<file path="src/rtl/imm_gen_pipe.sv">
`timescale 1ns/1ps
`default_nettype none
// ============================================================================
// imm_gen_pipe : registered RISC-V immediate generator, 2-entry skid, tag pass
// Revision 1.0
// ============================================================================
module imm_gen_pipe #(
  parameter int XLEN  = 32,
  parameter int TAG_W = 5
) (
  input  logic             clk,
  input  logic             rst_n,
  input  logic             flush,
  input  logic             in_valid,
  output logic             in_ready,
  input  logic [31:0]      in_instr,
  input  logic [2:0]       in_immtype,
  input  logic [TAG_W-1:0] in_tag,
  output logic             out_valid,
  input  logic             out_ready,
  output logic [XLEN-1:0]  out_imm,
  output logic [TAG_W-1:0] out_tag,
  output logic             out_illegal
);

  typedef enum logic [1:0] {
    ST_EMPTY = 2'd0,
    ST_ONE   = 2'd1,
    ST_FULL  = 2'd2
  } state_t;

  state_t           r_state;
  state_t           w_state_nxt;
  logic             r_in_ready;
  logic [XLEN-1:0]  r_out_imm;
  logic [XLEN-1:0]  r_skid_imm;
  logic [TAG_W-1:0] r_out_tag;
  logic [TAG_W-1:0] r_skid_tag;
  logic             r_out_ill;
  logic             r_skid_ill;
  logic [XLEN-1:0]  w_imm;
  logic             w_ill;
  logic             w_accept;
  logic             w_drain;
  logic             w_load_out;
  logic             w_load_skid;
  logic             w_skid_move;
  logic             w_unused_opcode;

  // The opcode field never contributes to any immediate.
  assign w_unused_opcode = ^in_instr[6:0];

  always_comb begin
    w_imm = '0;
    w_ill = 1'b0;
    case (in_immtype)
      3'b001:  w_imm = XLEN'($signed(in_instr[31:20]));
      3'b010:  w_imm = XLEN'($signed({in_instr[31:25], in_instr[11:7]}));
      3'b011:  w_imm = XLEN'($signed({in_instr[31], in_instr[7], in_instr[30:25],
                                      in_instr[11:8], 1'b0}));
      3'b100:  w_imm = XLEN'($signed({in_instr[31], in_instr[19:12], in_instr[20],
                                      in_instr[30:21], 1'b0}));
      3'b101:  w_imm = XLEN'($signed({in_instr[31:12], 12'b0}));
      3'b110:  w_imm = XLEN'(in_instr[19:15]);
      3'b111:  w_ill = 1'b1;
      default: w_imm = '0;
    endcase
  end

  assign w_accept = in_valid & r_in_ready & ~flush;
  assign w_drain  = (r_state != ST_EMPTY) & out_ready;

  always_comb begin
    w_state_nxt = r_state;
    w_load_out  = 1'b0;
    w_load_skid = 1'b0;
    w_skid_move = 1'b0;
    if (flush) begin
      w_state_nxt = ST_EMPTY;
    end else begin
      case (r_state)
        ST_EMPTY: begin
          if (w_accept) begin
            w_state_nxt = ST_ONE;
            w_load_out  = 1'b1;
          end
        end
        ST_ONE: begin
          if (w_accept && w_drain) begin
            w_load_out = 1'b1;
          end else if (w_accept) begin
            w_state_nxt = ST_FULL;
            w_load_skid = 1'b1;
          end else if (w_drain) begin
            w_state_nxt = ST_EMPTY;
          end
        end
        ST_FULL: begin
          // in_ready is low here, so only a drain can happen
          if (w_drain) begin
            w_state_nxt = ST_ONE;
            w_skid_move = 1'b1;
          end
        end
        default: w_state_nxt = ST_EMPTY;
      endcase
    end
  end

  always_ff @(posedge clk or negedge rst_n) begin
    if (!rst_n) begin
      r_state    <= ST_EMPTY;
      r_in_ready <= 1'b0;
    end else begin
      r_state    <= w_state_nxt;
      r_in_ready <= (w_state_nxt != ST_FULL);
    end
  end

  always_ff @(posedge clk or negedge rst_n) begin
    if (!rst_n) begin
      r_out_imm <= '0;
      r_out_tag <= '0;
      r_out_ill <= 1'b0;
    end else if (w_load_out) begin
      r_out_imm <= w_imm;
      r_out_tag <= in_tag;
      r_out_ill <= w_ill;
    end else if (w_skid_move) begin
      r_out_imm <= r_skid_imm;
      r_out_tag <= r_skid_tag;
      r_out_ill <= r_skid_ill;
    end
  end

  always_ff @(posedge clk or negedge rst_n) begin
    if (!rst_n) begin
      r_skid_imm <= '0;
      r_skid_tag <= '0;
      r_skid_ill <= 1'b0;
    end else if (w_load_skid) begin
      r_skid_imm <= w_imm;
      r_skid_tag <= in_tag;
      r_skid_ill <= w_ill;
    end
  end

  assign in_ready    = r_in_ready;
  assign out_valid   = (r_state != ST_EMPTY);
  assign out_imm     = r_out_imm;
  assign out_tag     = r_out_tag;
  assign out_illegal = r_out_ill;

endmodule
`default_nettype wire
</file>
<file path="config.mk">
export PLATFORM = asap7
export DESIGN_NAME = imm_gen_pipe
export DESIGN_NICKNAME = d
export VERILOG_FILES = /design/src/rtl/imm_gen_pipe.sv
export SDC_FILE = /design/constraint.sdc
export NUM_CORES = 1
export LEC_CHECK = 0
export BUFFER_PORTS_ARGS = -buffer_cell BUFx2_ASAP7_75t_R
export CAP_MARGIN = 5
export CELL_PAD_IN_SITES_DETAIL_PLACEMENT = 1
export CELL_PAD_IN_SITES_GLOBAL_PLACEMENT = 1
export CORE_MARGIN = 1
export CORE_UTILIZATION = 50
export CORNER = BC
export CTS_CLUSTER_SIZE = 8
export DETAILED_ROUTE_END_ITERATION = 16
export GPL_ROUTABILITY_DRIVEN = 0
export GPL_TIMING_DRIVEN = 0
export MAX_ROUTING_LAYER = M5
export PLACE_DENSITY_LB_ADDON = 0.12
export SETUP_SLACK_MARGIN = 10.0
export SYNTH_ARGS = -nofsm -noshare
export SYNTH_HDL_FRONTEND = slang
export SYNTH_SLANG_ARGS = --single-unit
</file>
<file path="constraint.sdc">
# times in ps, capacitances in fF
create_clock -name clk -period 290 [get_ports clk]
set_clock_uncertainty 15 [all_clocks]
set_input_delay 58 -clock clk [delete_from_list [all_inputs] [get_ports clk]]
set_output_delay 58 -clock clk [all_outputs]
set_load 10 [all_outputs]
</file>
==> metrics.txt, run 1 <==
commonest non-fill, non-tap cells in the layout BUFx2, DFFASRHQNx1, TIEHIx1; CP Max Fanout 6; CTS H-Tree Depth 3; hold-fix buffers at CTS 0; Initial Utilization roughly half; Place WS 50.6 ps; status completed; Final Non-Filler Cells 707; LEAKAGE about 38 nW; Startpoint Class flip-flop; first-pass GRT wire length 2.39 mm; slew margin rel. 8.71%; Detail Route Antenna Nets 0; setup bufs post-CTS 0; CTS tree built; flop-to-flop setup slack just under 70 ps; Syn Area/Cell 0.145 um^2; Pwr Total 1.37 mW; crit end category output pin; final setup TNS 0 ps; Final Hold Viols 0; layout overhead on the synthesized area 20.1%; worst vdd rail ir drop approximately 0.0058 V; Tcrit/Tclk final around 78%; final routed DRC violation total 0; CP Class reg2out; max incr delay on CP slightly below 60 ps; hpwl dp between 1 and 1.5 mm; share of layout cells above drive strength 1 33.9%; vias in the first global route 4737; Cells on Worst Hold Path 2; TritonCTS Sinks 79; fin crit period 225 ps; detailed router's first-iteration violation count 80; RSZ-0062 raised after global routing no; Max clock buf depth 2; critical path's slowest cell DFFASRHQNx1; Top FF cell, synth DFFASRHQNx1; total congestion overflow 0; total track usage a little over an eighth; Reg2Reg Depth 6; Root Driver BUFx4; FFs w/ async S/R, synth 100%; synthesized netlist cell count 453; Power Density between 15000 and 20000 nW/um^2; Arr. time, crit path roughly 150 ps; post-synthesis cell area 65.8 um^2; worst-margin pin slew 292 ps; dpl cells 691; Max Fclk 4.44 GHz; WL final approximately 1.5 mm; Hold EP r_state[0]; final setup violation count 0; register area share after synthesis 45.5%; Yosys cell types 28; cells along the critical path NAND2x1 -> BUFx2; Hold Path Origin flush; commonest non-fill, non-tap cell in the layout BUFx2; r2r endpoint r_skid_imm[14]; post-CTS sizing 0; Port Buffers 76; Routed WL per cell 2.13 um; core box area 129 um^2; Clock transition at path regs between 15 and 20 ps; worst-skew pair later-pin latency 50 ps; post-synthesis register bit count 79; cell row count 42; n_diodes 0; hold slack 2.25 ps; Nets 663; Avg Vias per Cell 6.93; full die area 181 um^2; TritonRoute pass-1 iters 6; Max Slew Vio Count 0; Fillers ~960; Max Cap Viol 0; IO Pins 85; Yosys Warn Count 1; Die H 13.5 um; Hold Crit Class in2reg; Critical Path RT 217 ps; final setup margin 64.8 ps; via count approximately 5k; Inserted Clock Buffers 9; pin count of the biggest net entering global routing 80; RR Startpoint r_state[1]; die width about 13 um
==> metal layers <==
metal,share of wire (%),track usage [%],routed length (um)
M7,0,-,0
M3,50,21.5,750
M4,8.4,2.25,127
M6,0,-,0
M5,3.7,3.83,56
M2,38,23.8,570
==> cells in the mapped netlist (4+ instances only) <==
cell type / number / area (um^2)
AND2x2: 25 / 2.19
AND3x1: 4 / 0.350
AND4x1: 5 / 0.510
AO21x1: 64 / 5.60
AO221x1: 22 / 3.21
AO32x1: 6 / 0.700
AOI21x1: 13 / 1.52
BUFx2: 16 / 1.17
BUFx3: 11 / 0.962
BUFx6f: 5 / 0.729
DFFASRHQNx1: 79 / 29.9
INVx1: 67 / 2.93
NAND2x1: 36 / 3.15
NOR2x1: 20 / 1.75
OA211x2: 6 / 0.700
OA21x2: 23 / 2.35
OA31x2: 22 / 4.81
OR2x2: 4 / 0.350
OR3x1: 13 / 1.14
==> worst max-delay path: cells and delay by family (launching register included) <==
family | cells | cell delay, ps
flops | 1 | 59
buf+inv | 1 | 28
simple gates | 1 | 16
==> final cells by class <==
class	count	area [um^2]	share of cell area (%)
sequential	79	29.9	37.9
inverter	67	2.93	3.71
clock inverter	5	0.481	0.609
multi-input combinational	270	29.2	37.0
tie	79	3.46	4.38
tap	84	2.45	3.10
timing repair buffer	76	5.54	7.02
clock buffer	11	1.33	1.68
buffer	36	3.62	4.58
==> power by group <==
group          leakage (nW)  internal [mW]  switching, mW  total [mW]
Combinational          27.3          0.217          0.303       0.520
Sequential             9.34          0.499         0.0630       0.562
Clock                  1.44          0.126          0.163       0.289
Total                  38.1          0.842          0.529        1.37
==> how the worst max path moves through the flow <==
stage                          start        endpoint  slack, ps  cells after the start
after floorplan             in_ready     out_imm[16]         76                      5
after global placement         flush  r_skid_imm[17]         54                      7
after detailed placement   out_ready  r_skid_imm[16]         51                      7
after CTS                 r_state[1]       out_valid         63                      2
after global routing      r_state[1]       out_valid         57                      2
final                     r_state[1]       out_valid         65                      2
==> per-stage QoR <==
step,utilization (%),instance area [um^2]
after floorplan,-,69.2
after global placement,59.7,77.2
after detailed placement,59.7,77.2
after CTS,61.1,79.0
after global routing,61.1,79.0
final,61.1,79.0
==> sequential cells by signal, indices dropped and copies added, names as in the netlist <==
signal / cells
r_skid_ill: 1
r_state: 2
r_skid_tag: 5
r_skid_imm: 32
out_tag: 5
out_illegal: 1
out_imm: 32
in_ready: 1
==> kinds of logic (layout without fill, tap and decap cells) <==
| kind of cell | after synthesis | count (layout) | synth area share (%) |
|---|---|---|---|
| xor+xnor | 1 | 1 | 0.244 |
| other cells | 1 | 79 | 0.0665 |
| simple gates | 113 | 113 | 15.5 |
| buf+inv | 103 | 195 | 9.96 |
| flops | 79 | 79 | 45.5 |
| compound gates | 156 | 156 | 28.7 |
Power figures use the tool's default switching activity.
==> run 2, diff against run 1 <==
- ABC_AREA: unset -> 1
- CORE_UTILIZATION: 50 -> 42
- clock period: 290 -> 200 ps (I/O delays scaled with it)
==> metrics.txt, run 2 <==
status finished, violations left; failing checks setup timing; layout overhead on the synthesized area 33.3%; Hold Path Origin in_tag[1]; Max Fclk 4.84 GHz; TritonRoute pass-1 iters 4; Arr. time, crit path approximately 230 ps; top-count cell post-synth DFFASRHQNx1; Tcrit/Tclk final 103%; synthesized netlist cell count 505; Startpoint Class flip-flop; worst-skew pair later-pin latency 47 ps; detailed router's first-iteration violation count between 90 and 100; sequential power share 39.1%; Detail Route Antenna Nets 0; Cells on Worst Hold Path 4; Inserted Clock Buffers 9; hold slack ~1.9 ps; Max Slew Vio Count 0; Yosys top cell area share 42.0%; CTS tree built; Initial Utilization a little over two fifths; die width 15.0 um; first-pass GRT wire length about 2.6 mm; Max clock buf depth 2; Placed Area roughly 83 um^2; via count 5103; Root Driver BUFx4; CP Max Fanout 10; crit path from r_state[0]; final routed DRC violation total 0; Top FF cell, synth DFFASRHQNx1; share of layout cells above drive strength 1 a little under two fifths; RR Startpoint r_state[0]; commonest non-fill, non-tap cells in the layout DFFASRHQNx1, TIEHIx1, INVx1; crit end category flip-flop; r2r endpoint out_imm[2]; Reg2Reg Depth 8; Final Hold Viols 0; Die H 15.0 um; max incr delay on CP 51 ps; fin crit period slightly above 200 ps; Post-Route Utilization 57.7%; register area share after synthesis 42.0%; Hold EP out_tag[1]; post-synthesis register bit count 79; Syn Area/Cell 0.141 um^2; slew margin rel. 2.76%; total congestion overflow 0; Port Buffers 75; CP Class reg2reg; Logic pwr share 38.1%; critical path's slowest cell DFFASRHQNx1; Pwr Total 2.03 mW; Psw ~0.77 mW; Max Cap Viol 0; Avg Vias per Cell 6.26; FFs w/ async S/R, synth 100%; LEAKAGE 55.8 nW; worst-margin pin slew 311 ps; Nets 762; final setup margin -6.73 ps; pin count of the biggest net entering global routing 80; CTS H-Tree Depth 3; Yosys cell types 27; flop-to-flop setup slack -7 ps; Yosys Warn Count 1; core box area 164 um^2; WL final 1.70 mm; n_diodes 0; cell taking the most area after synthesis DFFASRHQNx1; cell row count 47; post-synthesis cell area 71.2 um^2; vias in the first global route 4942; worst vdd rail ir drop about 0.0046 V; hpwl dp 1.20 mm; Power Density 21300 nW/um^2; Critical Path RT 219 ps; final design area excluding fillers 94.9 um^2; cells along the critical path INVx2 -> NAND2x2 -> BUFx6f -> NAND3x2 -> BUFx3 -> BUFx12f -> NOR3x2 -> OAI21x1; final setup violation count 40; top post-synthesis cells by count DFFASRHQNx1, INVx1, NOR2x1; Hold Crit Class in2reg; Int Power 1.26 mW; Synth area leaders DFFASRHQNx1, NOR2x1, NAND2x1, OAI21x1, AO21x2; RSZ-0062 raised after global routing yes; full die area 226 um^2; Sw Ratio between 30% and 40%; IO Pins between 80 and 90; TritonCTS Sinks 79; total track usage 12.0%; Clk network pwr share 22.8%; Clock transition at path regs approximately 18 ps; Routed WL per cell 2.08 um
-- run 2: cell types whose count changed in the layout (fill, tap and decap cells not counted), sizes merged, moves of 12 or more --
cell and change:
OR3 -13, AO21 -31, NAND3 +19, NOR2 +63
INV +12, AO221 -22, OA31 -22, AOI21 +14
OAI21 +37, NAND2 +33, OA21 -15, AND2 -23
BUF +42
-- run 2: how the worst max path moves through the flow --
stage | endpoint | slack [ps]
floorplan | r_skid_imm[11] | -3
global placement | r_skid_imm[11] | -18
detailed placement | out_imm[16] | -20
CTS | out_valid | -3
global route | out_imm[1] | -13
finish | out_imm[2] | -7
-- run 2: cells by family (layout without fill, tap and decap cells) --
logic type,Yosys count,in the layout,share of synthesized area (%)
flops,79,79,42.0
other cells,1,79,0.0614
buf+inv,111,249,10.7
simple gates,195,195,27.9
compound gates,119,119,19.2
-- run 2: per-layer routing --
layer | GRT usage, % | vias to the layer above | wire length [um]
M4 | 1.60 | 58 | 91
M7 | - | - | 0
M3 | 18.9 | 246 | 860
M1 | - | 1909 | -
M5 | 3.51 | 0 | 63
M6 | - | 0 | 0
M2 | 20.8 | 2890 | 681
-- run 2: final cells by class --
cell class	instances	area, um^2
clock inverter	1	0.0729
fill	1168	69.5
tie	79	3.46
sequential	79	29.9
buffer	27	4.69
inverter	83	3.92
tap	94	2.74
timing repair buffer	124	12.0
clock buffer	14	1.97
multi-input combinational	314	36.1
-- run 2: power groups by stage --
| stage | Sequential, mW | Combinational [mW] | Clock (mW) |
|---|---|---|---|
| 2_1_floorplan | 0.789 | 0.564 | 0 |
| 3_3_place_gp | 0.797 | 0.677 | 0 |
| 3_5_place_dp | 0.801 | 0.685 | 0 |
| 4_1_cts | 0.787 | 0.718 | 0.468 |
| 5_1_grt | 0.799 | 0.802 | 0.487 |
| 6_report | 0.791 | 0.772 | 0.462 |
-- run 2: metrics by stage --
| step | worst slack, ps | std cells | setup TNS [ps] |
|---|---|---|---|
| after floorplan | -3.34 | 583 | -104 |
| after global placement | -17.9 | 752 | -1033 |
| after detailed placement | -19.8 | 752 | -1137 |
| after CTS | -3.11 | 801 | -28.6 |
| after global routing | -12.5 | 815 | -428 |
| final | -6.73 | 815 | -164 |
-- run 2: critical path: cells and delay by family (launching register included) --
family	cells	cell delay [ps]
buf+inv	4	66
flops	1	51
simple gates	3	42
compound gates	1	12
-- run 2: what timing repair did --
action,in CTS,in global routing
setup buffers,14,13
endpoints found under the hold margin,11,1
gates resized for setup,48,74
cloned,10,2
endpoints found under the setup margin,78,104
pin swaps,8,16
hold buffers,10,1
==> run 3, diff against run 2 <==
--- a/config.mk
+++ b/config.mk
@@ -6,5 +6,4 @@
 export NUM_CORES = 1
 export LEC_CHECK = 0
-export ABC_AREA = 1
 export BUFFER_PORTS_ARGS = -buffer_cell BUFx2_ASAP7_75t_R
 export CAP_MARGIN = 5
--- a/constraint.sdc
+++ b/constraint.sdc
@@ -4,3 +4,3 @@
 set_input_delay 40 -clock clk [delete_from_list [all_inputs] [get_ports clk]]
 set_output_delay 40 -clock clk [all_outputs]
-set_load 10 [all_outputs]
+set_load 5 [all_outputs]
==> metrics.txt, run 3 (synthesis results as in run 1) <==
Root Driver BUFx4; fin crit period 200 ps; Tcrit/Tclk final 100%; layout overhead on the synthesized area 30.1%; cell row count 46; Detail Route Antenna Nets 0; TritonCTS Sinks 79; worst-margin pin slew 292 ps; Psw 0.669 mW; Final Hold Viols 0; Hold Crit Class in2reg; IO Pins 85; Max Slew Vio Count 0; total congestion overflow 0; area of the multi-input gates 30.2 um^2; Post-Route Utilization 55.2%; Logic pwr share 36.4%; detailed router's first-iteration violation count 144; Nets 700; Max clock buf depth 2; Hold Path Origin in_tag[1]; Int Power 1.24 mW; Max Cap Viol 0; RR Startpoint r_state[0]; total track usage 12.4%; commonest non-fill, non-tap cells in the layout BUFx2, DFFASRHQNx1, TIEHIx1; vias in the first global route 4956; failing checks setup timing; crit end category flip-flop; Clock transition at path regs 20 ps; Critical Path RT approximately 220 ps; full die area 211 um^2; CTS tree built; Startpoint Class flip-flop; RSZ-0062 raised after global routing yes; worst vdd rail ir drop 0.00489 V; slew margin rel. 8.90%; Final Non-Filler Cells 752; sequential power share a little over two fifths; TritonRoute pass-1 iters 4; Power Density about 22000 nW/um^2; final setup violation count 1; Die H 14.5 um; Max Fclk 4.99 GHz; Reg area 29.9 um^2; LEAKAGE 47.3 nW; first-pass GRT wire length 2.52 mm; final setup margin -0.414 ps; Inserted Clock Buffers 9; via count 5001; CP Class reg2reg; Port Buffers 76; pin count of the biggest net entering global routing 80; Clk network pwr share approximately a fifth; commonest non-fill, non-tap cell in the layout BUFx2; dpl cells approximately 700; crit path from r_state[0]; status finished, violations left; WL final 1.60 mm; share of layout cells above drive strength 1 40.3%; Arr. time, crit path 219 ps; worst-skew pair later-pin latency 49 ps; Fillers 1104; Routed WL per cell 2.13 um; core box area around 150 um^2; CTS H-Tree Depth 3; Sw Ratio 35.0%; Avg Vias per Cell approximately 6.7; n_diodes 0; hpwl dp 1.13 mm; final routed DRC violation total 0; CP Max Fanout 7; Initial Utilization 42.4%; die width 14.5 um
==> run 3: changes by cell type in the layout (fill, tap and decap cells not counted), moves of 24 or more <==
cell     previous run  this run
BUFx3              43        19
NAND2x1            59        23
AO21x1              1        64
OAI21x1            37         0
AO21x2             32         0
BUFx2              60       100
NOR2x1             65        19
==> run 3: worst paths after layout <==
| kind | end | slack, ps | cells past startpoint |
|---|---|---|---|
| worst max-delay path | r_skid_imm[20] | -0.4 | 6 |
| worst min-delay path | r_skid_tag[1] | 3 | 3 |
| worst max register to register | r_skid_imm[20] | -0.4 | 6 |
| worst min register to register | r_skid_imm[7] | 24 | 1 |
| max in group asynchronous | r_skid_imm[6] | 80 | 1 |
| min in group asynchronous | out_tag[3] | 17 | 1 |
==> run 3: worst max-delay path, cell delays in order, from the launching register on <==
cell         delay, ps
DFFASRHQNx1         44
BUFx6f              18
OR5x1               36
BUFx6f              21
BUFx12f             19
NAND2x2              8
OA31x2              22
==> run 3: stage by stage <==
| step | cell area (um^2) | hold slack, ps | setup TNS, ps | setup WS, ps | power (mW) |
|---|---|---|---|---|---|
| 5_1_grt | 85.5 | 0.265 | -131 | -5.48 | 1.97 |
| 4_1_cts | 84.8 | 0.617 | 0 | 1.46 | 1.91 |
| 3_3_place_gp | 77.6 | 24.0 | -786 | -16.7 | 1.47 |
| 3_5_place_dp | 77.6 | 24.4 | -817 | -17.9 | 1.48 |
| 2_1_floorplan | 69.4 | 8.10 | 0 | 8.28 | 1.33 |
| 6_report | 85.5 | 2.58 | -0.414 | -0.414 | 1.91 |
==> run 3: power by group through the flow <==
stage / Sequential, mW / Clock [mW] / Combinational [mW]
6_report: 0.824 / 0.391 / 0.696
2_1_floorplan: 0.818 / 0 / 0.511
5_1_grt: 0.832 / 0.410 / 0.728
3_5_place_dp: 0.830 / 0 / 0.650
4_1_cts: 0.824 / 0.393 / 0.693
3_3_place_gp: 0.826 / 0 / 0.643
==> run 3: what timing repair did <==
| action | 4_1_cts | 5_1_grt |
|---|---|---|
| endpoints found under the setup margin | 78 | 76 |
| pin swaps | 7 | 10 |
| gates resized for setup | 58 | 11 |
| hold buffers | 13 | 2 |
| setup buffers | 13 | 1 |
| hold endpoints to repair | 17 | 2 |
| cloned | 7 | 2 |
==> run 3: routing by layer <==
layer  up-vias  wire, um  global-route usage (%)  part of all wire, %
M7           -         0                       -                    0
M6           0         0                       -                    0
M5           0        47                    2.83                  2.9
M4          52       133                    1.92                  8.3
M3         294       774                    18.8                   48
M2        2794       646                    22.8                   40
M1        1861         -                       -                    -
==> run 3: area by class of cell <==
class                           count  area share (%)
Timing Repair Buffer              113            11.0
Buffer                             36            6.05
Tie cell                           79            4.04
Sequential cell                    79            35.0
Multi-Input combinational cell    270            35.3
Clock inverter                      4           0.409
Tap cell                           92            3.14
Clock buffer                       12            1.52
Inverter                           67            3.48
